**config.mk**
```make
export PLATFORM = asap7
export DESIGN_NAME = qc_ldpc_enc_scheduler
export DESIGN_NICKNAME = d
export VERILOG_FILES = /design/src/rtl/qc_ldpc_pkg.sv /design/src/rtl/qc_ldpc_mod_counter.sv /design/src/rtl/qc_ldpc_enc_scheduler.sv
export SDC_FILE = /design/constraint.sdc
export NUM_CORES = 1
export LEC_CHECK = 0
export CELL_PAD_IN_SITES_DETAIL_PLACEMENT = 0
export CELL_PAD_IN_SITES_GLOBAL_PLACEMENT = 1
export CORE_UTILIZATION = 52
export CORNER = WC
export CTS_BUF_LIST = BUFx2_ASAP7_75t_R BUFx4_ASAP7_75t_R BUFx8_ASAP7_75t_R
export DETAILED_ROUTE_END_ITERATION = 6
export DONT_BUFFER_PORTS = 1
export PLACE_DENSITY = 0.94
export SETUP_SLACK_MARGIN = 40.0
export SLEW_MARGIN = 20
export SYNTH_ARGS = -nofsm -noshare
export SYNTH_HDL_FRONTEND = slang
export SYNTH_SLANG_ARGS = --single-unit
```
**constraint.sdc**
```tcl
# times in ps, capacitances in fF
create_clock -name clk -period 570 [get_ports clk]
set_input_delay 28.5 -clock clk [delete_from_list [all_inputs] [get_ports clk]]
set_output_delay 28.5 -clock clk [all_outputs]
set_load 5 [all_outputs]
```
**src/rtl/qc_ldpc_pkg.sv**
```systemverilog
// Shared definitions for the QC-LDPC encoder scheduler: default code geometry
// and the scheduler state encoding.
package qc_ldpc_pkg;

  localparam int Z_DEF  = 15;
  localparam int NB_DEF = 3;

  typedef enum logic [2:0] {
    ST_IDLE  = 3'd0,
    ST_CLR   = 3'd1,
    ST_LOAD  = 3'd2,
    ST_SHIFT = 3'd3,
    ST_OUT   = 3'd4
  } state_t;

endpackage

```
**src/rtl/qc_ldpc_mod_counter.sv**
```systemverilog
// Modulo-MOD counter with synchronous clear (priority) and increment; wrap
// flags the terminal count so the owner can chain counters.
module qc_ldpc_mod_counter #(
  parameter int MOD = 15,
  parameter int W   = 4
) (
  input  logic         clk,
  input  logic         reset,
  input  logic         clr,
  input  logic         inc,
  output logic [W-1:0] cnt,
  output logic         wrap
);

  logic [W-1:0] cnt_r;

  // count register: clear beats increment, terminal count rolls to zero
  always_ff @(posedge clk or posedge reset) begin
    if (reset) begin
      cnt_r <= '0;
    end else if (clr) begin
      cnt_r <= '0;
    end else if (inc) begin
      if (cnt_r == W'(MOD - 1)) begin
        cnt_r <= '0;
      end else begin
        cnt_r <= cnt_r + W'(1);
      end
    end else begin
      cnt_r <= cnt_r;
    end
  end

  assign cnt  = cnt_r;
  assign wrap = (cnt_r == W'(MOD - 1));

endmodule

```
**src/rtl/qc_ldpc_enc_scheduler.sv**
```systemverilog
// Control scheduler for a QC-LDPC parity encoder: sequences clear, per-block
// load and Z-cycle shift/accumulate phases, then hands parity downstream.
module qc_ldpc_enc_scheduler
  import qc_ldpc_pkg::*;
#(
  parameter int Z  = Z_DEF,
  parameter int NB = NB_DEF,
  localparam int CW = $clog2(Z),
  localparam int BW = $clog2(NB)
) (
  input  logic          clk,
  input  logic          reset,
  input  logic          start,
  input  logic          abort,
  input  logic          msg_valid,
  output logic          msg_ready,
  output logic          par_valid,
  input  logic          par_ready,
  output logic          clr_acc,
  output logic          load_sr,
  output logic          shift_en,
  output logic          acc_en,
  output logic [BW-1:0] blk_idx,
  output logic [CW-1:0] shift_cnt,
  output logic          busy,
  output logic          done
);

  state_t state_r;
  state_t state_s;
  logic   done_r;
  logic   shift_wrap_s;
  logic   blk_wrap_s;
  logic   shift_clr_s;
  logic   shift_inc_s;
  logic   blk_inc_s;

  // counters are held at zero outside a codeword so CLR always starts clean
  assign shift_clr_s = (state_r == ST_IDLE) || (state_r == ST_CLR) || abort;
  assign shift_inc_s = (state_r == ST_SHIFT);
  assign blk_inc_s   = (state_r == ST_SHIFT) && shift_wrap_s && !blk_wrap_s;

  qc_ldpc_mod_counter #(.MOD(Z), .W(CW)) u_shift_cnt (
    .clk   (clk),
    .reset (reset),
    .clr   (shift_clr_s),
    .inc   (shift_inc_s),
    .cnt   (shift_cnt),
    .wrap  (shift_wrap_s)
  );

  qc_ldpc_mod_counter #(.MOD(NB), .W(BW)) u_blk_cnt (
    .clk   (clk),
    .reset (reset),
    .clr   (shift_clr_s),
    .inc   (blk_inc_s),
    .cnt   (blk_idx),
    .wrap  (blk_wrap_s)
  );

  // state register
  always_ff @(posedge clk or posedge reset) begin
    if (reset) begin
      state_r <= ST_IDLE;
    end else begin
      state_r <= state_s;
    end
  end

  // next-state logic; abort overrides every other transition
  always_comb begin
    state_s = state_r;
    if (abort && (state_r != ST_IDLE)) begin
      state_s = ST_IDLE;
    end else begin
      case (state_r)
        ST_IDLE: begin
          if (start) begin
            state_s = ST_CLR;
          end else begin
            state_s = ST_IDLE;
          end
        end
        ST_CLR: state_s = ST_LOAD;
        ST_LOAD: begin
          if (msg_valid) begin
            state_s = ST_SHIFT;
          end else begin
            state_s = ST_LOAD;
          end
        end
        ST_SHIFT: begin
          if (shift_wrap_s && blk_wrap_s) begin
            state_s = ST_OUT;
          end else if (shift_wrap_s) begin
            state_s = ST_LOAD;
          end else begin
            state_s = ST_SHIFT;
          end
        end
        ST_OUT: begin
          if (par_ready) begin
            state_s = ST_IDLE;
          end else begin
            state_s = ST_OUT;
          end
        end
        default: state_s = ST_IDLE;
      endcase
    end
  end

  // done fires the cycle after parity is taken, never on an aborted codeword
  always_ff @(posedge clk or posedge reset) begin
    if (reset) begin
      done_r <= 1'b0;
    end else begin
      done_r <= (state_r == ST_OUT) && par_ready && !abort;
    end
  end

  assign msg_ready = (state_r == ST_LOAD);
  assign load_sr   = msg_ready && msg_valid;
  assign clr_acc   = (state_r == ST_CLR);
  assign shift_en  = (state_r == ST_SHIFT);
  assign acc_en    = (state_r == ST_SHIFT);
  assign par_valid = (state_r == ST_OUT);
  assign busy      = (state_r != ST_IDLE);
  assign done      = done_r;

endmodule
```
* Word-level counts from Yosys, hierarchy flattened *
Index checks and enable logic that the tools add are counted.

storage, ports and cells
  register bits = 10
  bits of input ports = 6
  output and inout bits = 14
  word-level logic and storage cells = 40

cells by class
  mux-type cells = 13
  add/sub/neg operators = 2
  reduce and logical (&&, ||, !) cells = 15
  eq/ne operators = 6

operators with widths
  cell                   count
  $pmux W3 S5            1
  $mux W4                3
  $mux W3                3
  $logic_and A1 B1 Y1    7
  $eq A3 B2 Y1 const B   2
  $mux W2                3
  $add A4 B1 Y4 const B  1
  $eq A4 B4 Y1 const B   1
  $reduce_bool A2 Y1     2
  $eq A3 B1 Y1 const B   1
  $eq A3 B3 Y1 const B   1
  $logic_not A3 Y1       1
  $mux W1                3
  $reduce_bool A3 Y1     1
  $add A2 B1 Y2 const B  1
  $eq A2 B2 Y1 const B   1
  $logic_not A1 Y1       2
  $logic_or A1 B1 Y1     2

* Logic depth before layout (Yosys ltp) *
Gate-level depths: netlist of run 1.

  word-level depth = 5
  mapped depth = 7
  mapped depth without buffers = 5

* Cells and area by module *
From an unflattened synthesis of run 1, not the netlist that was laid out.

unflattened totals
  cells, all modules = 81
  area total of the unflattened synthesis = 10.352 um2

modules (own cells, without submodules)
  module                              instances  cells an instance  area an instance (um2)  sequential area each (um2)
  qc_ldpc_enc_scheduler               1          37                 4.403                   1.516
  qc_ldpc_mod_counter at u_shift_cnt  1          30                 4.287                   1.516
  qc_ldpc_mod_counter at u_blk_cnt    1          14                 1.662                   0.758

* Worst setup path before layout of run 1 *
No wires, ideal clock.

  path type = flip-flop to flip-flop
  from = register state_r[0]
  to = register u_shift_cnt.cnt_r[0] (netlist: u_shift_cnt.cnt[0])
  arrival time = 338.4 ps
  buffers on the path = 1
  clock period less this slack = 349.0 ps
  required time = 559.4 ps
  slack = 221.0 ps
  library setup time = 10.6 ps
  cell stages (with the launch flop) = 7
  cells stage by stage = DFFASRHQNx1 -> NOR2x2 -> NAND2x2 -> INVx2 -> AO21x1 -> OA211x2 -> BUFx6f

on the way
  elaborated cells between the ends (all ways) = 7
  those cells by class = eq/ne: 2; mux: 1; reduce/logical: 4

RTL lines
  element                              line                         RTL
  from (decl)                          qc_ldpc_enc_scheduler.sv:29  state_t state_r;
  from (signal assigned)               qc_ldpc_enc_scheduler.sv:66  state_r <= state_s;
  $eq A3 B2 Y1                         --
  via acc_en                           qc_ldpc_enc_scheduler.sv:22  output logic acc_en,
  $reduce_bool A2 Y1 (no source line)  --
  to (signal assigned)                 qc_ldpc_mod_counter.sv:27    cnt_r <= cnt_r + W'(1);
  to (signal assigned)                 qc_ldpc_mod_counter.sv:30    cnt_r <= cnt_r;
  to (decl)                            qc_ldpc_mod_counter.sv:15    logic [W-1:0] cnt_r;

The timed path passes the listed nets, and every way through them passes these cells.
A chain may end at the register's enable or synchronous reset.

* Worst setup path after layout of run 1 *
  from = register state_r[1]
  to = register state_r[0]

on the way
  word-level cells in the longest chain between the ends = 3
  elaborated cells between the ends (all ways) = 9
  those cells by class = eq/ne: 4; mux: 2; reduce/logical: 3

ends and longest elaborated chain
  element         line                         RTL
  $eq A3 B2 Y1    --
  via acc_en      qc_ldpc_enc_scheduler.sv:22
  $pmux W3 S5     qc_ldpc_enc_scheduler.sv:76  case (state_r)
  $mux W3         qc_ldpc_enc_scheduler.sv:73  if (abort && (state_r != ST_IDLE)) begin
  via state_s[0]  qc_ldpc_enc_scheduler.sv:30  state_t state_s;

The timed path passes the listed nets, and every way through them passes these cells.

==> results of run 1 <==
flip-flops by register name (all words and copies together) (netlist names):
register,count
u_shift_cnt.cnt,4
state_r,3
done,1
u_blk_cnt.cnt,2
cell type report:
| type | count | area, um2 | area share |
|---|---|---|---|
| clock buffer | 3 | 0.219 | 0.0201 |
| timing repair buffer | 6 | 0.437 | 0.0402 |
| multi-input combinational | 42 | 4.45 | 0.409 |
| sequential | 10 | 3.79 | 0.349 |
| tie | 10 | 0.437 | 0.0402 |
| tap | 30 | 0.875 | 0.0804 |
| inverter | 14 | 0.671 | 0.0617 |
power breakdown:
part / switching [mW] / leakage, nW / total, mW / internal, mW
sequential: 0.00323 / 18.7 / 0.0151 / 0.0118
clock: 0.00502 / 2.83 / 0.00923 / 0.00421
combinational: 0.0132 / 83.1 / 0.0198 / 0.00656
total: 0.0215 / 105 / 0.0442 / 0.0226
how the worst min path moves through the flow:
stage                                   endpoint  slack, ps      start
finish                      state_r[2]$_DFF_PP0_          4  par_ready
global route                state_r[2]$_DFF_PP0_          3  par_ready
CTS                 u_blk_cnt.cnt[0]$_DFFE_PP0P_       0.03      reset
detailed placement          state_r[2]$_DFF_PP0_         19      abort
global placement            state_r[2]$_DFF_PP0_         18      abort
floorplan                   state_r[2]$_DFF_PP0_         17      abort
worst register-to-register path, stage delays in order (launching register included):
cell and delay, ps:
DFFASRHQNx1 136, NOR2x2 34, NAND2x2 27, INVx2 56, AO221x2 69, OA21x2 32
cells in the final DEF, fill, tap and decap left out, types with 2 or more instances in the layout:
cell type / instances
OR3x1: 2
AO21x1: 6
BUFx2: 9
NOR2x1: 4
OA21x2: 4
INVx1: 12
TIEHIx1: 10
AND3x1: 6
NAND3x1: 2
OR4x2: 2
DFFASRHQNx1: 10
OA211x2: 3
AND4x2: 2
AND5x1: 3
through the flow:
| stage | util | cells |
|---|---|---|
| final | 0.638 | 115 |
| after global routing | 0.638 | 115 |
| after CTS | 0.633 | 114 |
| after detailed placement | 0.599 | 106 |
| after global placement | 0.599 | 106 |
| after floorplan | - | 80 |
routing by layer:
| metal | vias to the layer above | wire (um) |
|---|---|---|
| M7 | - | 0 |
| M6 | 0 | 0 |
| M5 | 0 | 13 |
| M4 | 15 | 18 |
| M3 | 38 | 81 |
| M2 | 360 | 60 |
| M1 | 265 | - |
logic make-up (layout without fill, tap and decap cells):
| kind of cell | after synthesis | in the layout | synth area share |
|---|---|---|---|
| simple gates | 27 | 27 | 0.307 |
| compound gates | 15 | 15 | 0.166 |
| other cells | 1 | 10 | 0.00465 |
| buf+inv | 18 | 23 | 0.119 |
| flops | 10 | 10 | 0.403 |
==> summary.txt, run 1 <==
GRT
  – Overflow after GRT: 0
  – Vias in the first global route: 668
  – Most used routing layer: M2
  – Global-route wire length before repair: 292 um
  – Pin count of the biggest net entering global routing: 13
  – GR Util M4: 0.0336
  – GRT M3 Usage: 0.119
  – GRT Total Usage: 0.0616
  – GR Util M2: 0.119

Setup path
  – R2R Path End: state_r[0]$_DFF_PP0_
  – Register-to-register setup slack: 188 ps
  – Worst path cell trace: NOR2x2 -> NAND2x2 -> INVx2 -> AO221x2 -> OA21x2
  – WP buf/inv: 1
  – Worst setup SP type: flip-flop
  – CP max stage cell: DFFASRHQNx1
  – Crit path to: state_r[0]$_DFF_PP0_
  – Crit Path Max Fanout: 8
  – Endpoint class of the critical path: flip-flop
  – CP Launch Point: state_r[1]$_DFF_PP0_
  – RR Startpoint: state_r[1]$_DFF_PP0_
  – Critical setup path kind: flip-flop to flip-flop
  – CP arrival: 410 ps
  – Register-to-Register Path Depth: 5
  – Worst path depth: 5
  – CP top delay family: flip-flops
  – Crit-path max cell delay: 136 ps
  – Worst Path Required: 598 ps

Cells and area
  – Fillers: 99
  – Synth-to-Final Area Change: 15.7%
  – Final Cell Area: 10.9 um2
  – # diodes: 0
  – Layout cell share with drive strength beyond 1: 0.306
  – Post-layout net count: 93

STA
  – Max Clock Skew: 3.51 ps
  – Slew margin rel.: 0.520
  – Unrepaired setup endpoints after global routing: no
  – Setup WS post-layout: 188 ps
  – Tcrit/Tclk final: 0.671
  – Final Slew Violations: 0
  – Tightest Pin Transition: 154 ps
  – Final Hold Vio Count: 0
  – FMAX: 2610 MHz
  – Post-route minimum period: 382 ps
  – WHS: 4.37 ps
  – TNS Setup: 0 ps
  – Final setup fails: 0

Place
  – Input/output buffers: 0
  – Post-DP Area: 10.2 um2
  – RD Place Congestion: 0.490
  – Hpwl dp: 135 um
  – DP Worst Slack: 191 ps

Die
  – CORE AREA: 17.1 um2
  – Ports: 20
  – Die Ht: 6.25 um
  – Die Span X: 6.25 um
  – Die area: 39.1 um2
  – # rows: 15
  – Initial Utilization: 0.551

Power
  – Total leakage power: 105 nW
  – Maximum VDD drop: 1250 uV
  – Total power draw: 0.0442 mW
  – Power Dens Cells: 4060 nW/um2

CTS
  – CTS tree: done
  – Post-CTS setup repair buffer count: 0
  – Root Buffer: BUFx2
  – Hold-fix buffers, CTS: 5
  – H-tree depth: 1
  – CTS Buffer Depth: 2
  – Clock sinks: 10
  – CTS buffer count: 3
  – Clock transition at path regs: 27 ps
  – Clk Latency, worst-skew pair: 57 ps
  – CTS resizes: 0

Logic synthesis
  – Yosys Warn Count: 1
  – Count leader, synth: INVx1
  – Largest area contributor in the netlist: DFFASRHQNx1
  – Avg Inst Size Synth: 0.132 um2
  – Post-synth cell types: 26
  – Mapped Area: 9.40 um2
  – Seq/Total Area, Yosys: 0.403
  – Cells after Synth: 71
  – Yosys top cell area share: 0.403
  – Commonest register cell after synthesis: DFFASRHQNx1
  – Top cells by count, synth: INVx1 (12), DFFASRHQNx1 (10), AND3x1 (6), AO21x1 (6)
  – Post-synth ARST share: 1.00
  – Seq cells post-synth: 10
  – Top cells by area, synth: DFFASRHQNx1 (40%), AND3x1 (5.6%), AO21x1 (5.6%)

Hold path
  – Hold/Removal Path Class: input port to flip-flop
  – WHS Path Cells: 3

Job
  – Max-cap viol count: 0

Drt
  – DR pass1 iterations: 3
  – DR iter-0 viols: 6
  – DRC viols: 0
  – Routed Antenna Nets: 0
  – Vias: 678
  – DR WL/cell: 1.50 um
  – Vias per cell: 5.90
  – Post-Route WL: 173 um

Outcome
  – Status: completed
No activity file was read; power rests on OpenSTA's default activity.
==> run 2: changes to the inputs <==
--- a/config.mk
+++ b/config.mk
@@ -5,14 +5,15 @@
 export SDC_FILE = /design/constraint.sdc
 export NUM_CORES = 1
 export LEC_CHECK = 0
+export ABC_AREA = 1
 export CELL_PAD_IN_SITES_DETAIL_PLACEMENT = 0
 export CELL_PAD_IN_SITES_GLOBAL_PLACEMENT = 1
-export CORE_UTILIZATION = 52
+export CORE_UTILIZATION = 48
 export CORNER = WC
 export CTS_BUF_LIST = BUFx2_ASAP7_75t_R BUFx4_ASAP7_75t_R BUFx8_ASAP7_75t_R
 export DETAILED_ROUTE_END_ITERATION = 6
 export DONT_BUFFER_PORTS = 1
-export PLACE_DENSITY = 0.94
+export PLACE_DENSITY = 0.89
 export SETUP_SLACK_MARGIN = 40.0
 export SLEW_MARGIN = 20
 export SYNTH_ARGS = -nofsm -noshare
==> constraint.sdc (replaced) <==
# times in ps, capacitances in fF
create_clock -name clk -period 401 [get_ports clk]
set_input_delay 20.05 -clock clk [delete_from_list [all_inputs] [get_ports clk]]
set_output_delay 20.05 -clock clk [all_outputs]
set_load 5 [all_outputs]
==> run 2 against run 1 <==
Global-route usage shrank 0.14 points. Wire length up 9.8%. Sequential power rose by 39%. Sequential share of layout area is 6.1 points lower. Power rose by 100%. Utilization up 3.6 points. Synthesized cell count increased by 17%.
==> summary.txt, run 2 <==
Outcome
  – Status: completed

Place
  – Hpwl dp: 140 um (+4.1%)
  – RD Place Congestion: 0.477 (-2.6%)
  – Input/output buffers: 0 (unchanged)

Drt
  – Post-Route WL: 190 um (+9.8%)
  – Routed Antenna Nets: 0 (unchanged)
  – DR WL/cell: 1.30 um (-13%)
  – Vias: 770 (+14%)
  – DR pass1 iterations: 2 (-1)
  – DRC viols: 0 (unchanged)
  – Vias per cell: 5.27 (-11%)
  – DR iter-0 viols: 7 (+1)

CTS
  – Clock sinks: 10 (unchanged)
  – CTS tree: done
  – H-tree depth: 1 (unchanged)
  – Clk Latency, worst-skew pair: 59 ps (+2 ps)
  – Clock transition at path regs: 32 ps (+5 ps)
  – Root Buffer: BUFx2
  – CTS buffer count: 3 (unchanged)
  – CTS Buffer Depth: 2 (unchanged)

Power
  – Net Sw Frac: 0.459 (-0.0266)
  – Internal power: 0.0478 mW (+110%)
  – Clock Power Share: 0.235 (+0.026)
  – Maximum VDD drop: 2830 uV (+130%)
  – Comb pwr share: 0.528 (+0.079)
  – Sequential power share: 0.237 (-0.105)
  – Total leakage power: 147 nW (+41%)
  – Power Dens Cells: 6720 nW/um2 (+66%)
  – Psw: 0.0407 mW (+90%)

STA
  – Final Hold Vio Count: 0 (unchanged)
  – Tightest Pin Transition: 112 ps (-41.8 ps)
  – Post-route minimum period: 346 ps
  – TNS Setup: 0 ps (unchanged)
  – Slew margin rel.: 0.651 (+0.131)
  – WHS: 1.98 ps (-2.39 ps)
  – Final setup fails: 0 (unchanged)
  – FMAX: 2890 MHz
  – Unrepaired setup endpoints after global routing: no
  – Max Clock Skew: 3.92 ps (+0.406 ps)
  – Final Slew Violations: 0 (unchanged)
  – Tcrit/Tclk final: 0.862

Cells and area
  – Final Core Density: 0.673 (+0.0358)
  – Most frequent cells in the layout: BUFx2 (21), INVx1 (11), DFFASRHQNx1 (10), TIEHIx1 (10)
  – Layout cell share with drive strength beyond 1: 0.351 (+0.0450)
  – Fillers: 120 (+21%)
  – # diodes: 0 (unchanged)
  – Post-layout net count: 121 (+30%)
  – Synth-to-Final Area Change: 30.2%
  – Largest register FFs: 4 (unchanged)
  – Most common cell after layout, fill and taps aside: BUFx2

Setup path
  – CP arrival: 326 ps (-85 ps)
  – Register-to-register setup slack: 56 ps (-132 ps)
  – Worst setup SP type: flip-flop
  – Endpoint class of the critical path: primary output
  – Crit Path Max Fanout: 3 (-5)
  – Critical setup path kind: flip-flop to primary output
  – Worst Path Required: 381 ps (-217 ps)

GRT
  – Overflow after GRT: 0 (unchanged)
  – Vias in the first global route: 763 (+14%)
  – GRT Total Usage: 0.0602 (-0.00143)
  – Pin count of the biggest net entering global routing: 11 (-2)
  – Global-route wire length before repair: 330 um (+13%)

Logic synthesis
  – Seq cells post-synth: 10 (unchanged)
  – Commonest register cell after synthesis: DFFASRHQNx1
  – Avg Inst Size Synth: 0.122 um2 (-7.8%)
  – Largest area contributor in the netlist: DFFASRHQNx1
  – Seq/Total Area, Yosys: 0.374 (-0.0290)
  – Post-synth cell types: 19 (-27%)
  – Top cells by area, synth: DFFASRHQNx1 (37%), NAND2x1 (8.6%), NOR2x1 (7.8%)
  – Cells after Synth: 83 (+17%)
  – Yosys top cell area share: 0.374 (-0.0290)
  – Post-synth ARST share: 1.00 (unchanged)
  – Count leader, synth: INVx1
  – Yosys Warn Count: 1 (unchanged)
  – Mapped Area: 10.1 um2 (+7.8%)
  – Top cells by count, synth: INVx1 (11), DFFASRHQNx1 (10), NAND2x1 (10)

Die
  – Die area: 43.5 um2 (+11%)
  – CORE AREA: 19.6 um2 (+15%)
  – Die Ht: 6.59 um (+5.5%)
  – Die Span X: 6.59 um (+5.5%)
  – Initial Utilization: 0.517 (-0.0342)
  – # rows: 16 (+1)
  – Ports: 20 (unchanged)

Job
  – Max-cap viol count: 0 (unchanged)

Hold path
  – Hold/Removal Path Class: input port to flip-flop
run 2: layout make-up:
type / count / area, um2 / area share
tie cells: 10 / 0.437 / 0.0331
clock buffers: 4 / 0.394 / 0.0298
multi-input cells: 53 / 5.29 / 0.401
inverters: 16 / 0.773 / 0.0586
well taps: 32 / 0.933 / 0.0707
flip-flops and latches: 10 / 3.79 / 0.287
repair buffers: 21 / 1.57 / 0.119
run 2: final timing paths:
kind                                                 from                        endpoint  depth (start not counted)
min in group asynchronous                           reset            state_r[1]$_DFF_PP0_                          4
setup reg to reg                     state_r[1]$_DFF_PP0_            state_r[2]$_DFF_PP0_                          6
max in group asynchronous                           reset  u_shift_cnt.cnt[0]$_DFFE_PP0P_                          4
setup / recovery                     state_r[1]$_DFF_PP0_                          acc_en                          4
hold reg to reg            u_shift_cnt.cnt[3]$_DFFE_PP0P_  u_shift_cnt.cnt[3]$_DFFE_PP0P_                          3
hold / removal                                  msg_valid            state_r[0]$_DFF_PP0_                          3
run 2: stage by stage:
| step | worst slack [ps] | instance area [um2] | total power, mW | instances |
|---|---|---|---|---|
| 2_1_floorplan | 59.6 | 10.5 | 0.0597 | 92 |
| 3_3_place_gp | 51.2 | 11.7 | 0.0627 | 128 |
| 3_5_place_dp | 42.5 | 11.7 | 0.0632 | 128 |
| 4_1_cts | 37.6 | 13.0 | 0.0879 | 144 |
| 5_1_grt | 42.2 | 13.2 | 0.0922 | 146 |
| 6_report | 55.2 | 13.2 | 0.0887 | 146 |
run 2: repair_timing:
action	in CTS	in global routing
setup buffers	3	2
hold buffers	9	0
endpoints found under the hold margin	14	0
resized for setup	1	2
pin swaps	0	1
endpoints found under the setup margin	4	8
run 2: worst max-delay path: stages (launching register included):
cell	delay [ps]
DFFASRHQNx1	108
NOR2x1	48
NAND2x2	32
INVx2	26
BUFx3	51
run 2: metal layers:
| layer | global-route usage | wire [um] | vias up | share of wire |
|---|---|---|---|---|
| M5 | 0.0243 | 8 | 0 | 0.042 |
| M1 | - | - | 308 | - |
| M2 | 0.128 | 63 | 399 | 0.33 |
| M6 | 0 | 0 | 0 | 0 |
| M3 | 0.118 | 93 | 50 | 0.49 |
| M7 | 0 | 0 | - | 0 |
| M4 | 0.0248 | 24 | 13 | 0.13 |
run 2: logic make-up after synthesis:
family,Yosys count,share of synthesized area
compound gates,15,0.160
simple gates,38,0.357
flops,10,0.374
other cells,1,0.00432
buf+inv,19,0.105
run 2: power by group through the flow:
stage | clock (mW) | combinational, mW | sequential [mW]
after detailed placement | 0 | 0.0403 | 0.0229
after CTS | 0.0209 | 0.0459 | 0.0211
after global routing | 0.0219 | 0.0492 | 0.0212
final | 0.0208 | 0.0468 | 0.0210
after floorplan | 0 | 0.0373 | 0.0225
after global placement | 0 | 0.0399 | 0.0228
==> run 3: changes to the inputs <==
--- a/config.mk
+++ b/config.mk
@@ -5,15 +5,15 @@
 export SDC_FILE = /design/constraint.sdc
 export NUM_CORES = 1
 export LEC_CHECK = 0
-export ABC_AREA = 1
+export ABC_AREA = 0
 export CELL_PAD_IN_SITES_DETAIL_PLACEMENT = 0
 export CELL_PAD_IN_SITES_GLOBAL_PLACEMENT = 1
-export CORE_UTILIZATION = 48
+export CORE_UTILIZATION = 49
 export CORNER = WC
 export CTS_BUF_LIST = BUFx2_ASAP7_75t_R BUFx4_ASAP7_75t_R BUFx8_ASAP7_75t_R
 export DETAILED_ROUTE_END_ITERATION = 6
 export DONT_BUFFER_PORTS = 1
-export PLACE_DENSITY = 0.89
+export PLACE_DENSITY_LB_ADDON = 0.1
 export SETUP_SLACK_MARGIN = 40.0
 export SLEW_MARGIN = 20
 export SYNTH_ARGS = -nofsm -noshare
==> run 3 against run 2 <==
Worst setup slack got worse by 5.2 ps. Clock power barely moved. Final cell count fell by 12%. Non-clock buffer count fell by 2. Register-to-register slack got worse by 4 ps. Combinational power fell by 23%. Critical path depth did not move. Final area fell by 8.4%. Clock skew fell by 0.26 ps. Worst hold slack improved by 14 ps. Critical path type unchanged.
==> summary.txt, run 3 (synthesis gave the netlist of run 1 again) <==
STA
  – Final Slew Violations: 0 (unchanged)
  – Slew margin rel.: 0.624 (-0.0270)
  – Max Clock Skew: 3.66 ps (-0.264 ps)
  – Final setup fails: 0 (unchanged)
  – TNS Setup: 0 ps (unchanged)
  – Tcrit/Tclk final: 0.875 (+0.0129)
  – Tightest Pin Transition: 120 ps (+8.64 ps)
  – Post-route minimum period: 351 ps (+5.18 ps)
  – FMAX: 2850 MHz (-1.5%)
  – Setup WS post-layout: 50.0 ps (-5.18 ps)
  – Unrepaired setup endpoints after global routing: no
  – Final Hold Vio Count: 0 (unchanged)
  – WHS: 16.2 ps (+14.2 ps)

Setup path
  – Worst path cell trace: BUFx2 -> NAND2x1 -> NOR2x1 -> BUFx2
  – CP top delay family: flip-flops
  – Crit-path max cell delay: 115 ps (+7 ps)
  – Cell mode on critical path: BUFx2
  – Register-to-register setup slack: 52 ps (-4 ps)
  – Endpoint class of the critical path: primary output
  – R2R Path End: state_r[2]$_DFF_PP0_
  – CP max stage cell: DFFASRHQNx1
  – WP buf/inv: 2 (unchanged)
  – Critical setup path kind: flip-flop to primary output
  – Worst Path Required: 381 ps (about the same)
  – Worst setup SP type: flip-flop
  – Register-to-Register Path Depth: 4 (-2)
  – Crit Path Max Fanout: 5 (+2)
  – RR Startpoint: u_shift_cnt.cnt[0]$_DFFE_PP0P_
  – CP arrival: 331 ps (+5 ps)

CTS
  – CTS buffer count: 3 (unchanged)
  – Clk Latency, worst-skew pair: 58 ps (about the same)
  – CTS Buffer Depth: 2 (unchanged)
  – H-tree depth: 1 (unchanged)
  – Root Buffer: BUFx2
  – Clock sinks: 10 (unchanged)
  – Clock transition at path regs: 31 ps (about the same)
  – CTS tree: done
  – CTS resizes: 0 (-1)

Outcome
  – Status: completed

GRT
  – Vias in the first global route: 722 (-5.4%)
  – Pin count of the biggest net entering global routing: 11 (unchanged)
  – Global-route wire length before repair: 324 um (-1.8%)
  – GRT Total Usage: 0.0615 (+0.00133)
  – Overflow after GRT: 0 (unchanged)

Hold path
  – WHS Path Cells: 4 (+1)
  – Hold/Removal Path Class: input port to flip-flop
  – Hold path start: par_ready
  – Hold Crit Endpoint: state_r[2]$_DFF_PP0_

Place
  – Post-DP Area: 10.7 um2 (-8.7%)
  – DP Worst Slack: 38.5 ps (-3.99 ps)
  – RD Place Congestion: 0.524 (+9.8%)
  – Input/output buffers: 0 (unchanged)
  – Hpwl dp: 145 um (+3.4%)

Cells and area
  – Fillers: 110 (-8.3%)
  – Largest register FFs: 4 (unchanged)
  – Most frequent cells in the layout: BUFx2 (20), INVx1 (12), DFFASRHQNx1 (10), TIEHIx1 (10)
  – # diodes: 0 (unchanged)
  – Post-layout net count: 106 (-12%)
  – Most common cell after layout, fill and taps aside: BUFx2
  – Layout cell share with drive strength beyond 1: 0.404 (+0.0532)
  – Final Cell Area: 12.1 um2 (-8.4%)
  – Synth-to-Final Area Change: 28.5%

Die
  – Die Span X: 6.38 um (-3.2%)
  – # rows: 15 (-1)
  – Die Ht: 6.38 um (-3.2%)
  – CORE AREA: 17.5 um2 (-11%)
  – Initial Utilization: 0.537 (+0.0204)
  – Die area: 40.7 um2 (-6.4%)
  – Ports: 20 (unchanged)

Power
  – Power Dens Cells: 6210 nW/um2 (-7.6%)
  – Total leakage power: 128 nW (-13%)
  – Maximum VDD drop: 1790 uV (-37%)
  – Total power draw: 0.0751 mW (-15%)

Drt
  – DR iter-0 viols: 26 (+19)
  – DR WL/cell: 1.47 um (+13%)
  – Vias per cell: 5.97 (+13%)
  – DR pass1 iterations: 3 (+1)
  – Post-Route WL: 190 um (unchanged)
  – Routed Antenna Nets: 0 (unchanged)
  – Vias: 770 (unchanged)
  – DRC viols: 0 (unchanged)

Job
  – Max-cap viol count: 0 (unchanged)
==> run 3: cell count changes in the layout (fill, tap and decap cells not counted), moves of 4 or more <==
cell / before / now
NAND2x1: 9 / 1
NOR2x1: 9 / 4
AOI21x1: 6 / 1
AND2x2: 5 / 0
OAI21x1: 4 / 0
INVx2: 5 / 1
==> run 3: what timing repair did <==
| item | 4_1_cts | 5_1_grt |
|---|---|---|
| endpoints found under the hold margin | 15 | 0 |
| endpoints found under the setup margin | 4 | 2 |
| hold buffers | 10 | 0 |
| gates cloned | 0 | 0 |
| setup buffers | 2 | 1 |
| pin swaps | 0 | 0 |
==> run 3: worst max path at each step <==
stage | startpoint | to | cells after the start
after floorplan | state_r[0]$_DFF_PP0_ | u_shift_cnt.cnt[0]$_DFFE_PP0P_ | 6
after global placement | state_r[1]$_DFF_PP0_ | u_blk_cnt.cnt[1]$_DFFE_PP0P_ | 4
after detailed placement | state_r[1]$_DFF_PP0_ | u_blk_cnt.cnt[1]$_DFFE_PP0P_ | 4
after CTS | state_r[0]$_DFF_PP0_ | par_valid | 4
after global routing | state_r[0]$_DFF_PP0_ | par_valid | 4
final | state_r[0]$_DFF_PP0_ | par_valid | 4
==> run 3: cell type report <==
cell class / instances / area (um2) / share of cell area
Multi-Input combinational cell: 42 / 4.45 / 0.368
Sequential cell: 10 / 3.79 / 0.314
Timing Repair Buffer: 19 / 1.47 / 0.122
Tap cell: 30 / 0.875 / 0.0724
Inverter: 14 / 0.671 / 0.0555
Tie cell: 10 / 0.437 / 0.0362
Clock buffer: 4 / 0.394 / 0.0326
==> run 3: layer usage <==
metal,part of all wire,vias up,wire length (um),track usage
M6,0,0,0,0
M4,0.11,14,21,0.0235
M5,0.042,0,8,0.0292
M7,0,-,0,0
M2,0.35,409,66,0.125
M1,-,292,-,-
M3,0.49,55,93,0.124
==> run 3: worst reg2reg max path: cells and delay by family, from the launching register on <==
family / cells / stage delay, ps
simple gates: 2 / 161
flops: 1 / 110
buf+inv: 1 / 32
compound gates: 1 / 19
==> run 3: per-stage QoR <==
step	instances	util
final	129	0.691
after floorplan	80	-
after CTS	128	0.683
after global placement	112	0.609
after global routing	129	0.691
after detailed placement	112	0.609
==> run 3: report_power, final <==
group	switching (mW)	internal [mW]
clock network	0.00815	0.0125
logic	0.0231	0.0128
registers	0.00167	0.0168
total	0.0329	0.0421
